## src/rtl/lagarto_plic_target_controller_if.sv

```systemverilog
// PLIC target-side signal bundle: PLIC notification/ID in, claim/complete
// pulses out, plus the core's claim/complete register handshake.
interface lagarto_plic_target_controller_if #(
   parameter int unsigned MXLEN = 64
);
   // PLIC side
   logic             interrupt_notification_i;
   logic [MXLEN-1:0] interrupt_id_i;
   logic             interrupt_claim_o;
   logic             interrupt_complete_o;
   // Core side
   logic             target_enable_i;
   logic             external_interrupt_o;
   logic             claim_req_i;
   logic             claim_ack_o;
   logic [MXLEN-1:0] claimed_id_o;
   logic             complete_req_i;
   logic [MXLEN-1:0] complete_id_i;
   logic             complete_ack_o;
   logic             complete_error_o;
   logic             service_timeout_o;

   // Controller view
   modport slave (
      input  interrupt_notification_i, interrupt_id_i, target_enable_i,
             claim_req_i, complete_req_i, complete_id_i,
      output interrupt_claim_o, interrupt_complete_o, external_interrupt_o,
             claim_ack_o, claimed_id_o, complete_ack_o, complete_error_o,
             service_timeout_o
   );

   // Environment view (PLIC + core)
   modport master (
      output interrupt_notification_i, interrupt_id_i, target_enable_i,
             claim_req_i, complete_req_i, complete_id_i,
      input  interrupt_claim_o, interrupt_complete_o, external_interrupt_o,
             claim_ack_o, claimed_id_o, complete_ack_o, complete_error_o,
             service_timeout_o
   );
endinterface

```

## src/rtl/lagarto_plic_target_controller.sv

```systemverilog
// Hart-side PLIC target endpoint: raises MEIP, converts core claim/complete
// register accesses into single-cycle PLIC pulses, tracks one in-service
// interrupt and runs a service watchdog.
module lagarto_plic_target_controller #(
   // Interrupt ID width; normally MXLEN from riscv_privileged_pkg, exposed
   // here so the block elaborates on its own.
   parameter int unsigned MXLEN          = 64,
   parameter int unsigned TIMEOUT_CYCLES = 1024,
   // Derived watchdog width; leave at default.
   parameter int unsigned CNT_WIDTH      = $clog2(TIMEOUT_CYCLES + 1)
) (
   input  logic                              clk_i,
   input  logic                              rstn_i,
   lagarto_plic_target_controller_if.slave   tgt
);

   typedef enum logic [2:0] {
      ST_IDLE       = 3'd0,
      ST_PENDING    = 3'd1,
      ST_CLAIMING   = 3'd2,
      ST_SERVICING  = 3'd3,
      ST_COMPLETING = 3'd4
   } state_t;

   localparam logic [CNT_WIDTH-1:0] WDOG_MAX = CNT_WIDTH'(TIMEOUT_CYCLES);
   localparam logic [CNT_WIDTH-1:0] WDOG_ONE = CNT_WIDTH'(1);

   state_t             state_q;
   logic [MXLEN-1:0]   latched_id_q;
   logic [CNT_WIDTH-1:0] wdog_q;

   logic               claim_q;
   logic               complete_q;
   logic               meip_q;
   logic               claim_ack_q;
   logic [MXLEN-1:0]   claimed_id_q;
   logic               complete_ack_q;
   logic               complete_err_q;
   logic               timeout_q;

   logic               id_valid;
   logic               pend_req;
   logic               complete_match;
   logic [CNT_WIDTH-1:0] wdog_inc;

   // Decoded request conditions and saturating watchdog increment
   assign id_valid       = |tgt.interrupt_id_i;
   assign pend_req       = tgt.interrupt_notification_i & tgt.target_enable_i & id_valid;
   assign complete_match = (tgt.complete_id_i == latched_id_q);
   assign wdog_inc       = (wdog_q == WDOG_MAX) ? wdog_q : wdog_q + WDOG_ONE;

   // Controller FSM with registered outputs
   always_ff @(posedge clk_i or negedge rstn_i) begin
      if (!rstn_i) begin
         state_q        <= ST_IDLE;
         latched_id_q   <= '0;
         wdog_q         <= '0;
         claim_q        <= 1'b0;
         complete_q     <= 1'b0;
         meip_q         <= 1'b0;
         claim_ack_q    <= 1'b0;
         claimed_id_q   <= '0;
         complete_ack_q <= 1'b0;
         complete_err_q <= 1'b0;
         timeout_q      <= 1'b0;
      end else begin
         // Pulses default low; any claim is acked with ID 0 and any complete
         // is acked with error unless a state below accepts it.
         claim_q        <= 1'b0;
         complete_q     <= 1'b0;
         meip_q         <= 1'b0;
         claim_ack_q    <= tgt.claim_req_i;
         claimed_id_q   <= '0;
         complete_ack_q <= tgt.complete_req_i;
         complete_err_q <= tgt.complete_req_i;

         case (state_q)
            ST_IDLE: begin
               if (pend_req) begin
                  state_q <= ST_PENDING;
                  meip_q  <= 1'b1;
               end
            end

            ST_PENDING: begin
               // A claim beats a simultaneous retraction as long as an ID is present
               if (tgt.claim_req_i) begin
                  if (id_valid) begin
                     state_q      <= ST_CLAIMING;
                     latched_id_q <= tgt.interrupt_id_i;
                     claim_q      <= 1'b1;
                     claimed_id_q <= tgt.interrupt_id_i;
                     wdog_q       <= '0;
                  end else begin
                     state_q <= ST_IDLE;
                  end
               end else if (!tgt.interrupt_notification_i || !tgt.target_enable_i) begin
                  state_q <= ST_IDLE;
               end else begin
                  meip_q <= 1'b1;
               end
            end

            ST_CLAIMING: begin
               // First servicing cycle counts as one
               state_q   <= ST_SERVICING;
               wdog_q    <= WDOG_ONE;
               timeout_q <= (WDOG_ONE >= WDOG_MAX);
            end

            ST_SERVICING: begin
               if (tgt.complete_req_i && complete_match) begin
                  state_q        <= ST_COMPLETING;
                  complete_q     <= 1'b1;
                  complete_err_q <= 1'b0;
                  wdog_q         <= '0;
                  timeout_q      <= 1'b0;
               end else begin
                  wdog_q <= wdog_inc;
                  if (wdog_inc == WDOG_MAX) begin
                     timeout_q <= 1'b1;
                  end
               end
            end

            ST_COMPLETING: begin
               // Notification ignored here so the gateway has a cycle to drop it
               state_q <= ST_IDLE;
            end

            default: begin
               state_q <= ST_IDLE;
            end
         endcase
      end
   end

   assign tgt.interrupt_claim_o    = claim_q;
   assign tgt.interrupt_complete_o = complete_q;
   assign tgt.external_interrupt_o = meip_q;
   assign tgt.claim_ack_o          = claim_ack_q;
   assign tgt.claimed_id_o         = claimed_id_q;
   assign tgt.complete_ack_o       = complete_ack_q;
   assign tgt.complete_error_o     = complete_err_q;
   assign tgt.service_timeout_o    = timeout_q;

   // Claim and complete pulses are mutually exclusive
   a_pulse_excl: assert property (@(posedge clk_i) disable iff (!rstn_i)
      !(claim_q && complete_q));

   // Each PLIC pulse lasts a single cycle
   a_claim_single: assert property (@(posedge clk_i) disable iff (!rstn_i)
      claim_q |=> !claim_q);
   a_complete_single: assert property (@(posedge clk_i) disable iff (!rstn_i)
      complete_q |=> !complete_q);

endmodule
```

## src/flat_wrapper.sv

```systemverilog
// flat-port wrapper written by rule: the top's interface ports become plain ports
module lagarto_plic_target_controller_flat 
#(
                                                                           
                                              
   parameter int unsigned MXLEN          = 64,
   parameter int unsigned TIMEOUT_CYCLES = 1024,
                                               
   parameter int unsigned CNT_WIDTH      = $clog2(TIMEOUT_CYCLES + 1)
)
  (clk_i, rstn_i, tgt_interrupt_notification_i, tgt_interrupt_id_i, tgt_target_enable_i, tgt_claim_req_i, tgt_complete_req_i, tgt_complete_id_i, tgt_interrupt_claim_o, tgt_interrupt_complete_o, tgt_external_interrupt_o, tgt_claim_ack_o, tgt_claimed_id_o, tgt_complete_ack_o, tgt_complete_error_o, tgt_service_timeout_o);
  lagarto_plic_target_controller_if #(.MXLEN(MXLEN)) tgt_i ();
  input  logic clk_i;
  input  logic rstn_i;
  input wire logic [$bits(tgt_i.interrupt_notification_i)-1:0] tgt_interrupt_notification_i;
  input wire logic [$bits(tgt_i.interrupt_id_i)-1:0] tgt_interrupt_id_i;
  input wire logic [$bits(tgt_i.target_enable_i)-1:0] tgt_target_enable_i;
  input wire logic [$bits(tgt_i.claim_req_i)-1:0] tgt_claim_req_i;
  input wire logic [$bits(tgt_i.complete_req_i)-1:0] tgt_complete_req_i;
  input wire logic [$bits(tgt_i.complete_id_i)-1:0] tgt_complete_id_i;
  output wire logic [$bits(tgt_i.interrupt_claim_o)-1:0] tgt_interrupt_claim_o;
  output wire logic [$bits(tgt_i.interrupt_complete_o)-1:0] tgt_interrupt_complete_o;
  output wire logic [$bits(tgt_i.external_interrupt_o)-1:0] tgt_external_interrupt_o;
  output wire logic [$bits(tgt_i.claim_ack_o)-1:0] tgt_claim_ack_o;
  output wire logic [$bits(tgt_i.claimed_id_o)-1:0] tgt_claimed_id_o;
  output wire logic [$bits(tgt_i.complete_ack_o)-1:0] tgt_complete_ack_o;
  output wire logic [$bits(tgt_i.complete_error_o)-1:0] tgt_complete_error_o;
  output wire logic [$bits(tgt_i.service_timeout_o)-1:0] tgt_service_timeout_o;
  assign tgt_i.interrupt_notification_i = tgt_interrupt_notification_i;
  assign tgt_i.interrupt_id_i = tgt_interrupt_id_i;
  assign tgt_i.target_enable_i = tgt_target_enable_i;
  assign tgt_i.claim_req_i = tgt_claim_req_i;
  assign tgt_i.complete_req_i = tgt_complete_req_i;
  assign tgt_i.complete_id_i = tgt_complete_id_i;
  assign tgt_interrupt_claim_o = tgt_i.interrupt_claim_o;
  assign tgt_interrupt_complete_o = tgt_i.interrupt_complete_o;
  assign tgt_external_interrupt_o = tgt_i.external_interrupt_o;
  assign tgt_claim_ack_o = tgt_i.claim_ack_o;
  assign tgt_claimed_id_o = tgt_i.claimed_id_o;
  assign tgt_complete_ack_o = tgt_i.complete_ack_o;
  assign tgt_complete_error_o = tgt_i.complete_error_o;
  assign tgt_service_timeout_o = tgt_i.service_timeout_o;
  lagarto_plic_target_controller #(.MXLEN(MXLEN), .TIMEOUT_CYCLES(TIMEOUT_CYCLES), .CNT_WIDTH(CNT_WIDTH)) u_core (.clk_i(clk_i), .rstn_i(rstn_i), .tgt(tgt_i));
endmodule
```

## config.mk

```make
export PLATFORM = ihp-sg13g2
export DESIGN_NAME = lagarto_plic_target_controller_flat
export DESIGN_NICKNAME = d
export VERILOG_FILES = /design/src/rtl/lagarto_plic_target_controller_if.sv /design/src/rtl/lagarto_plic_target_controller.sv /design/src/flat_wrapper.sv
export SDC_FILE = /design/constraint.sdc
export NUM_CORES = 1
export LEC_CHECK = 0
export BUFFER_PORTS_ARGS = -buffer_cell sg13g2_buf_2
export CAP_MARGIN = 20
export CORE_ASPECT_RATIO = 0.6
export CORE_MARGIN = 20
export CORE_UTILIZATION = 40
export CTS_BUF_LIST = sg13g2_buf_8
export DETAILED_ROUTE_END_ITERATION = 12
export PLACE_DENSITY_LB_ADDON = 0.15
export SYNTH_ARGS = -nofsm -noshare
export SYNTH_HDL_FRONTEND = slang
export SYNTH_SLANG_ARGS = --single-unit
export TNS_END_PERCENT = 100
```

## constraint.sdc

```tcl
create_clock -name clk_i -period 1.7 [get_ports clk_i]
set_clock_uncertainty 0.1 [all_clocks]
set_input_delay 0.17 -clock clk_i [delete_from_list [all_inputs] [get_ports clk_i]]
set_output_delay 0.17 -clock clk_i [all_outputs]
set_load 0.01 [all_outputs]
```

== Word level (Yosys, flattened, before mapping) ==
Index checks and enable logic that the tools add are counted.

* Reductions and logical operators: 12
* Equality and inequality tests: 12
* Mux-type cells: 28
* Add/subtract/negate cells: 1
* Bitwise logic cells: 2

{| class="wikitable"
|+ Operator list
! cell !! number
|-
| 2-to-1 mux 64 bit || 3
|-
| equality test 64 bit || 1
|-
| OR reduction 64 bit || 1
|-
| 2-to-1 mux 11 bit || 4
|-
| one-hot mux 11 bit (3 select lines) || 1
|-
| equality test 11 bit, second input constant || 2
|-
| 2-to-1 mux 1 bit || 12
|-
| 2-to-1 mux 3 bit || 4
|-
| one-hot mux 3 bit (4 select lines) || 1
|-
| adder 11 x 1 -> 11 bit, second input constant || 1
|-
| AND reduction 3 bit || 3
|-
| equality test 3 x 2 -> 1 bit, second input constant || 2
|-
| inequality test 2 x 1 -> 1 bit, second input constant || 3
|-
| one-hot mux 1 bit (2 select lines) || 2
|-
| equality test 3 x 1 -> 1 bit, second input constant || 1
|-
| zero test 3 bit || 1
|-
| inequality test 3 x 1 -> 1 bit, second input constant || 1
|-
| inequality test 3 x 2 -> 1 bit, second input constant || 1
|-
| nonzero test 3 bit || 1
|-
| AND 1 bit || 2
|-
| zero test 1 bit || 2
|-
| 2-to-1 mux 2 bit || 1
|-
| inequality test 2 bit, second input constant || 1
|-
| AND reduction 2 bit || 1
|-
| 3 further kinds || 3
|}

* Input port bits: 134
* Word-level logic and storage cells: 66
* Register bits after elaboration: 149
* Output and inout port bits: 71

== Depth between registers and ports, before layout ==
Gate-level depths: netlist (run 1).

* Word-level depth: 6
* Depth in mapped cells: 9
* Mapped depth without buffers: 6

== Least setup slack after synthesis (run 1) ==
No wires, ideal clock.

* Path type: input to register
* From: in tgt_complete_id_i[44]
* To: reg u_core.wdog_q[10]
* Arrival: 1.128 ns
* Setup time: 0.127 ns
* Slack: 0.344 ns
* Cell stages on the path: 8
* Cell sequence: xor2_1 nor4_1 nand4_1 or4_1 buf_2 buf_2 o21ai_1 nand3_1

* Word-level cells in the longest chain between the ends: 4

{| class="wikitable"
|+ RTL lines
! item !! RTL line !! RTL
|-
| start: declaration || flat_wrapper.sv:20 || <nowiki>input wire logic [$bits(tgt_i.complete_id_i)-1:0] tgt_complete_id_i;</nowiki>
|-
| equality test 64 bit || lagarto_plic_target_controller.sv:49 || <nowiki>assign complete_match = (tgt.complete_id_i == latched_id_q);</nowiki>
|-
| logical AND 1 bit || lagarto_plic_target_controller.sv:112 || <nowiki>if (tgt.complete_req_i && complete_match) begin</nowiki>
|-
| 2-to-1 mux 11 bit || lagarto_plic_target_controller.sv:112 ||
|-
| one-hot mux 11 bit (3 select lines) || lagarto_plic_target_controller.sv:77 || <nowiki>case (state_q)</nowiki>
|-
| end signal: assignment || lagarto_plic_target_controller.sv:119 || <nowiki>wdog_q <= wdog_inc;</nowiki>
|-
| end: declaration || lagarto_plic_target_controller.sv:30 || <nowiki>logic [CNT_WIDTH-1:0] wdog_q;</nowiki>
|}

Every way passes these cells.
A chain may end at the register's enable or synchronous reset.

== Worst setup path after layout (run 1) ==
* From: in tgt_interrupt_id_i[32]
* To: reg u_core.latched_id_q[16]

* Word-level cells in the longest chain between the ends: 2

{| class="wikitable"
|+ RTL lines
! item !! RTL line !! RTL
|-
| start: declaration || flat_wrapper.sv:16 || <nowiki>input wire logic [$bits(tgt_i.interrupt_id_i)-1:0] tgt_interrupt_id_i;</nowiki>
|-
| OR reduction 64 bit || lagarto_plic_target_controller.sv:47 || <nowiki>assign id_valid = |tgt.interrupt_id_i;</nowiki>
|-
| AND reduction 3 bit (no source line) || -- ||
|-
| end signal: assignment || lagarto_plic_target_controller.sv:90 || <nowiki>latched_id_q <= tgt.interrupt_id_i;</nowiki>
|-
| end: declaration || lagarto_plic_target_controller.sv:29 || <nowiki>logic [MXLEN-1:0] latched_id_q;</nowiki>
|}

Every way passes these cells.

==> results of run 1 <==
-- per-stage QoR --
step	setup WS, ns	utilization, %	power (mW)	instances	hold slack [ns]
after CTS	0.000872	57.6	8.42	1020	0.110
after global routing	0.000131	58.5	8.61	1028	0.148
after detailed placement	-0.0858	49.5	5.05	894	0.186
final	0.0361	58.5	8.43	1028	0.129
after global placement	-0.0755	49.5	5.05	894	0.183
after floorplan	0.344	-	4.83	643	0.102
-- cell type report --
type                       count  area, um2  area share [%]
sequential                   149       7300            43.8
inverter                      99        539            3.23
clock inverter                11       59.9           0.359
clock buffer                  49       1160            6.94
timing repair buffer         352       3740            22.4
multi-input combinational    368       3870            23.2
-- worst max-delay path, stage by stage --
cell           delay, ns
dlygate4sd3_1       0.38
buf_2               0.09
nor4_1              0.21
nand4_1             0.23
or4_1               0.25
nand2_2             0.08
buf_8               0.11
buf_4               0.12
a21oi_1             0.08
inv_1               0.04
-- synthesized netlist by cell type, types with 10 or more instances --
master	instances	area (um2)
buf_2	12	109
nor4_1	24	261
a22oi_1	15	163
nand2b_1	20	181
a21oi_1	70	635
nand4_1	34	370
nor3_1	17	154
nand3_1	10	90.7
buf_1	13	94.3
and2_1	69	626
dfrbpq_1	149	7300
xnor2_1	37	537
nor2_1	11	79.8
o21ai_1	29	263
inv_1	99	539
-- layout by cell type, fill, tap and decap left out, drive strengths merged, types with 25 or more instances in the layout --
cell type and n:
nor4 25, a21oi 71, xnor2 37, dlygate4sd3 65
buf 335, inv 110, and2 69, dfrbpq 149
o21ai 29, nand4 34
-- how the worst min path moves through the flow --
| stage | startpoint | endpoint | slack (ns) | cells past startpoint |
|---|---|---|---|---|
| after CTS | tgt_interrupt_notification_i | u_core.state_q[0] | 0.11 | 5 |
| final | tgt_interrupt_notification_i | u_core.state_q[0] | 0.13 | 5 |
| after floorplan | tgt_claim_req_i | u_core.tgt.claim_ack_o | 0.10 | 0 |
| after global placement | tgt_claim_req_i | u_core.tgt.claim_ack_o | 0.18 | 1 |
| after global routing | tgt_interrupt_id_i[62] | u_core.tgt.claimed_id_o[62] | 0.15 | 3 |
| after detailed placement | tgt_claim_req_i | u_core.tgt.claim_ack_o | 0.19 | 1 |
-- power groups by stage --
stage	clock network [mW]	logic, mW	registers (mW)
3_3_place_gp	0	0.279	4.77
2_1_floorplan	0	0.0552	4.77
4_1_cts	3.32	0.378	4.73
3_5_place_dp	0	0.284	4.77
5_1_grt	3.47	0.414	4.73
6_report	3.31	0.389	4.73
-- routing by layer --
metal   global-route usage [%]  wire (um)  vias to the layer above  part of all wire, %
Metal5                       0         24                        -                0.068
Metal4                   0.151        884                        4                  2.5
Metal3                    16.9      16500                      158                   47
Metal2                    23.5      17700                     2886                   50
Metal1                       -          -                     3045                    -
-- sequential cells by signal, indices dropped and copies added, names as in the netlist --
name,count
u_core.latched_id_q,64
u_core.tgt.external_interrupt_o,1
u_core.tgt.interrupt_complete_o,1
u_core.tgt.complete_error_o,1
u_core.tgt.claimed_id_o,64
u_core.tgt.service_timeout_o,1
u_core.state_q,3
u_core.wdog_q,11
u_core.tgt.complete_ack_o,1
u_core.tgt.claim_ack_o,1
u_core.tgt.interrupt_claim_o,1
-- logic make-up (layout without fill, tap and decap cells) --
kind of cell	count (synthesis)	after routing	share of synthesized area, %
AND/OR/NAND/NOR	205	205	16.7
flip-flops	149	149	61.5
buffers and inverters	126	511	6.84
XOR/XNOR	43	43	5.26
multiplexers	1	1	0.153
AO/OA/AOI/OAI	119	119	9.55
-- repair_timing --
action,in CTS,in global routing
hold endpoints to repair,78,0
setup endpoints to repair,0,73
hold buffers,66,0
setup buffers,0,8
gates resized for setup,0,28
==> results.yml, run 1 <==
logic_synthesis:
  synth_nets: 777
  ys_types: 27
  syn_inst: 643
  ys.flop_type: "dfrbpq_1"
  ys_seq_elements: 149
  ys.warnings.count: 1
  synth_area_um2: 11900
  syn_area_per_cell_um2: 18.5
  seq_area_frac_synth_pct: 61.5
worst_setup_path:
  endpoint_kind: "flip-flop"
  critPathLaunch: "tgt_interrupt_id_i[32]"
  crit_type: "primary input to flip-flop"
  r2r_slack_ns: 0.13
  crit_path_end: "u_core.latched_id_q[16]"
  reg2reg_from: "u_core.latched_id_q[25]"
  crit_fanout: 8
  crit_path_start_kind: "primary input"
  required_ns: 1.79
  reg2reg_to: "u_core.wdog_q[8]"
  critPathArrivalTime_ns: 1.75
  r2r_cells: 8
clock_network:
  htreeDepth: 5
  numCtsBuffers: 49
  tritoncts: "done"
  clockRootBuffer: "buf_8"
  clock_path_buffers: 3
  clk_latency_ns: 0.30
  path_clk_slew_ns: 0.03
  cts.sinks: 149
outcome:
  violations: "fanout limit"
  status: "complete, but fails checks"
timing:
  finalSetupViolCount: 0
  fmax_mhz: 601
  slew_viol_final: 0
  drv_fanout: 1
  fin_crit_sh_pct: 97.9
  hold_viol: 0
  period_needed_ns: 1.66
  tns_ns: 0
  slew_headroom_pct: 84.4
  rsz0062_at_grt: "false"
  worst_pin_slew_ns: 0.391
drt:
  drtIter0Drc: 321
  antenna_left: 0
  first_pass_iters: 6
  via_per_inst: 5.93
  routed_wl_mm: 35.1
  drc: 0
  num_vias: 6093
  wl_per_cell_um: 34.1
global_routing:
  overflow: 0
  grt_pass1_wl_mm: 50.6
  grt_pass1_vias: 6455
  grt_max_degree: 17
  grt_usage_pct: 9.97
  antenna_found_initial: 0
finish:
  stdcell_area_um2: 16700
  area_growth_pct: 40.4
  fin_nets: 1153
  drive_gt1_share_pct: 28.7
  n_antenna_cell: 0
  fillers: 1482
die:
  coreArea_um2: 28500
  fp.dieW_um: 262
  floorplan.initialDensity_pct: 41.6
  fp.dieArea_um2: 45500
  fp.dieH_um: 173
  row_count: 34
  nWellTaps: 0
  ios: 205
power:
  leakage_nw: 865
  swShare_pct: 16.1
  max-vdd-ir-drop_uv: 17400
  power.internal_mw: 7.07
  p_sw_mw: 1.36
  pwr-share-comb_pct: 4.6
  pwr_density_cell_nw_per_um2: 506
  p_clk_share_pct: 39.3
  seq_power_share_pct: 56.1
placed_design:
  io_buffers: 204
  dpl.hpwl_mm: 27.7
  place_area_um2: 14100
  gp_congestion: 0.579
worst_hold_path:
  hp-class: "primary input to flip-flop"
run:
  cap_viol_max_count: 0
No activity file was read; power rests on OpenSTA's default activity.
==> run 2, diff against run 1 <==
- CORE_ASPECT_RATIO: 0.6 -> 1.1
==> run 2 against run 1 <==
The run still ends with fanout limit unresolved. Non-clock buffer count down 2. Count of clock-buffer cells in the layout unchanged. Sequential share of layout area up 0.29 points. First-iteration DRC count up 37%. Global-route usage shrank 0.17 points. Wire length down 5.4%. Final cell count fell by 0.19%. Setup slack improved by 0.039 ns. Sequential power hardly changed. Critical path type unchanged. Largest power group unchanged. Highest routed layer unchanged.
==> results.yml, run 2 (synthesized netlist as in run 1, its figures left out) <==
power:
  max-vdd-ir-drop_uv: 7490
  pwr_density_cell_nw_per_um2: 505
  leakage_nw: 909
global_routing:
  grt_pass1_vias: 6256
  antenna_found_initial: 0
  grt_max_degree: 17
  overflow: 0
  grt_usage_pct: 9.80
  grt_pass1_wl_mm: 48.3
timing:
  rsz0062_at_grt: "false"
  slew_headroom_pct: 87.2
  period_needed_ns: 1.63
  hold_viol: 0
  finalSetupViolCount: 0
  fmax_mhz: 615
  fin_crit_sh_pct: 95.6
  slew_viol_final: 0
  drv_fanout: 1
  worst_pin_slew_ns: 0.322
  tns_ns: 0
  holdWs_ns: 0.123
worst_setup_path:
  critPathArrivalTime_ns: 1.70
  required_ns: 1.77
  r2r_cells: 6
  crit_fanout: 7
  endpoint_kind: "flip-flop"
  crit_type: "primary input to flip-flop"
  reg2reg_from: "u_core.wdog_q[1]"
  reg2reg_to: "u_core.tgt.service_timeout_o"
  r2r_slack_ns: 0.16
  crit_path_start_kind: "primary input"
placed_design:
  io_buffers: 204
  place_area_um2: 14200
  gp_congestion: 0.595
  dpl.hpwl_mm: 26.0
die:
  coreArea_um2: 29100
  ios: 205
  nWellTaps: 0
  fp.dieW_um: 204
  row_count: 47
  fp.dieH_um: 221
  fp.dieArea_um2: 45100
  floorplan.initialDensity_pct: 40.8
drt:
  antenna_left: 0
  routed_wl_mm: 33.2
  wl_per_cell_um: 32.4
  drc: 0
  drtIter0Drc: 439
  first_pass_iters: 5
  num_vias: 6082
  via_per_inst: 5.93
worst_hold_path:
  holdPathStages: 5
  worstHoldEndpoint: "u_core.state_q[0]"
  hp-class: "primary input to flip-flop"
  hp-start: "tgt_interrupt_notification_i"
clock_network:
  path_clk_slew_ns: 0.03
  tritoncts: "done"
  cts.sinks: 149
  clockRootBuffer: "buf_8"
  clk_latency_ns: 0.31
  htreeDepth: 5
  numCtsBuffers: 49
  clock_path_buffers: 3
run:
  cap_viol_max_count: 0
outcome:
  status: "complete, but fails checks"
  violations: "fanout limit"
finish:
  final_cell_mix: "218 x buf_2, 149 x dfrbpq_1, 110 x inv_1, 70 x a21oi_1, 69 x and2_1"
  area_growth_pct: 39.5
  stdcell_area_um2: 16500
  drive_gt1_share_pct: 27.7
  mostFrequentLayoutCell: "buf_2"
  fin_nets: 1151
  n_antenna_cell: 0
run 2: power breakdown:
part / internal, mW / switching, mW
combinational: 0.207 / 0.163
sequential: 4.73 / 0.000532
clock: 2.13 / 1.14
total: 7.06 / 1.30
run 2: worst max-delay path, cell delays in order:
cell,delay [ns]
dlygate4sd3_1,0.36
buf_2,0.08
nor4_1,0.12
nand4_1,0.20
or4_1,0.24
buf_1,0.09
a21oi_1,0.12
buf_8,0.12
buf_8,0.07
nor3_1,0.03
a22oi_1,0.09
run 2: layer usage:
metal,vias to the layer above,GRT usage [%],routed length (um)
Metal2,2871,24.7,17200
Metal5,-,0,24
Metal3,166,15.3,14900
Metal4,4,0.356,1130
Metal1,3041,-,-
run 2: area by class of cell:
type / count / area [um2]
Multi-Input combinational cell: 368 / 3780
Inverter: 99 / 539
Sequential cell: 149 / 7300
Timing Repair Buffer: 350 / 3720
Clock inverter: 11 / 59.9
Fill cell: 1530 / 12500
Clock buffer: 49 / 1160
run 2: timing repair:
item | CTS | global route
endpoints found under the setup margin | 0 | 18
hold buffers | 66 | 0
setup buffers | 0 | 5
endpoints found under the hold margin | 92 | 0
gates resized for setup | 0 | 4
run 2: worst max path at each step:
stage                            startpoint                 endpoint  slack [ns]  cells after the start
detailed placement   tgt_interrupt_id_i[29]  u_core.latched_id_q[13]       -0.28                     11
finish                tgt_interrupt_id_i[2]         u_core.wdog_q[8]        0.07                     11
CTS                   tgt_interrupt_id_i[2]  u_core.latched_id_q[13]        0.01                     11
global placement     tgt_interrupt_id_i[29]  u_core.latched_id_q[30]       -0.12                     10
floorplan             tgt_complete_id_i[44]        u_core.wdog_q[10]        0.34                      8
global route        u_core.latched_id_q[54]         u_core.wdog_q[5]       0.003                      8
run 2: metrics by stage:
| stage | setup WS, ns | utilization, % | cells | total power [mW] |
|---|---|---|---|---|
| final | 0.0750 | 56.9 | 1026 | 8.36 |
| after global routing | 0.00294 | 56.9 | 1026 | 8.58 |
| after CTS | 0.0114 | 56.6 | 1021 | 8.38 |
| after detailed placement | -0.281 | 48.8 | 895 | 5.04 |
| after global placement | -0.119 | 48.7 | 894 | 5.04 |
| after floorplan | 0.344 | - | 643 | 4.83 |
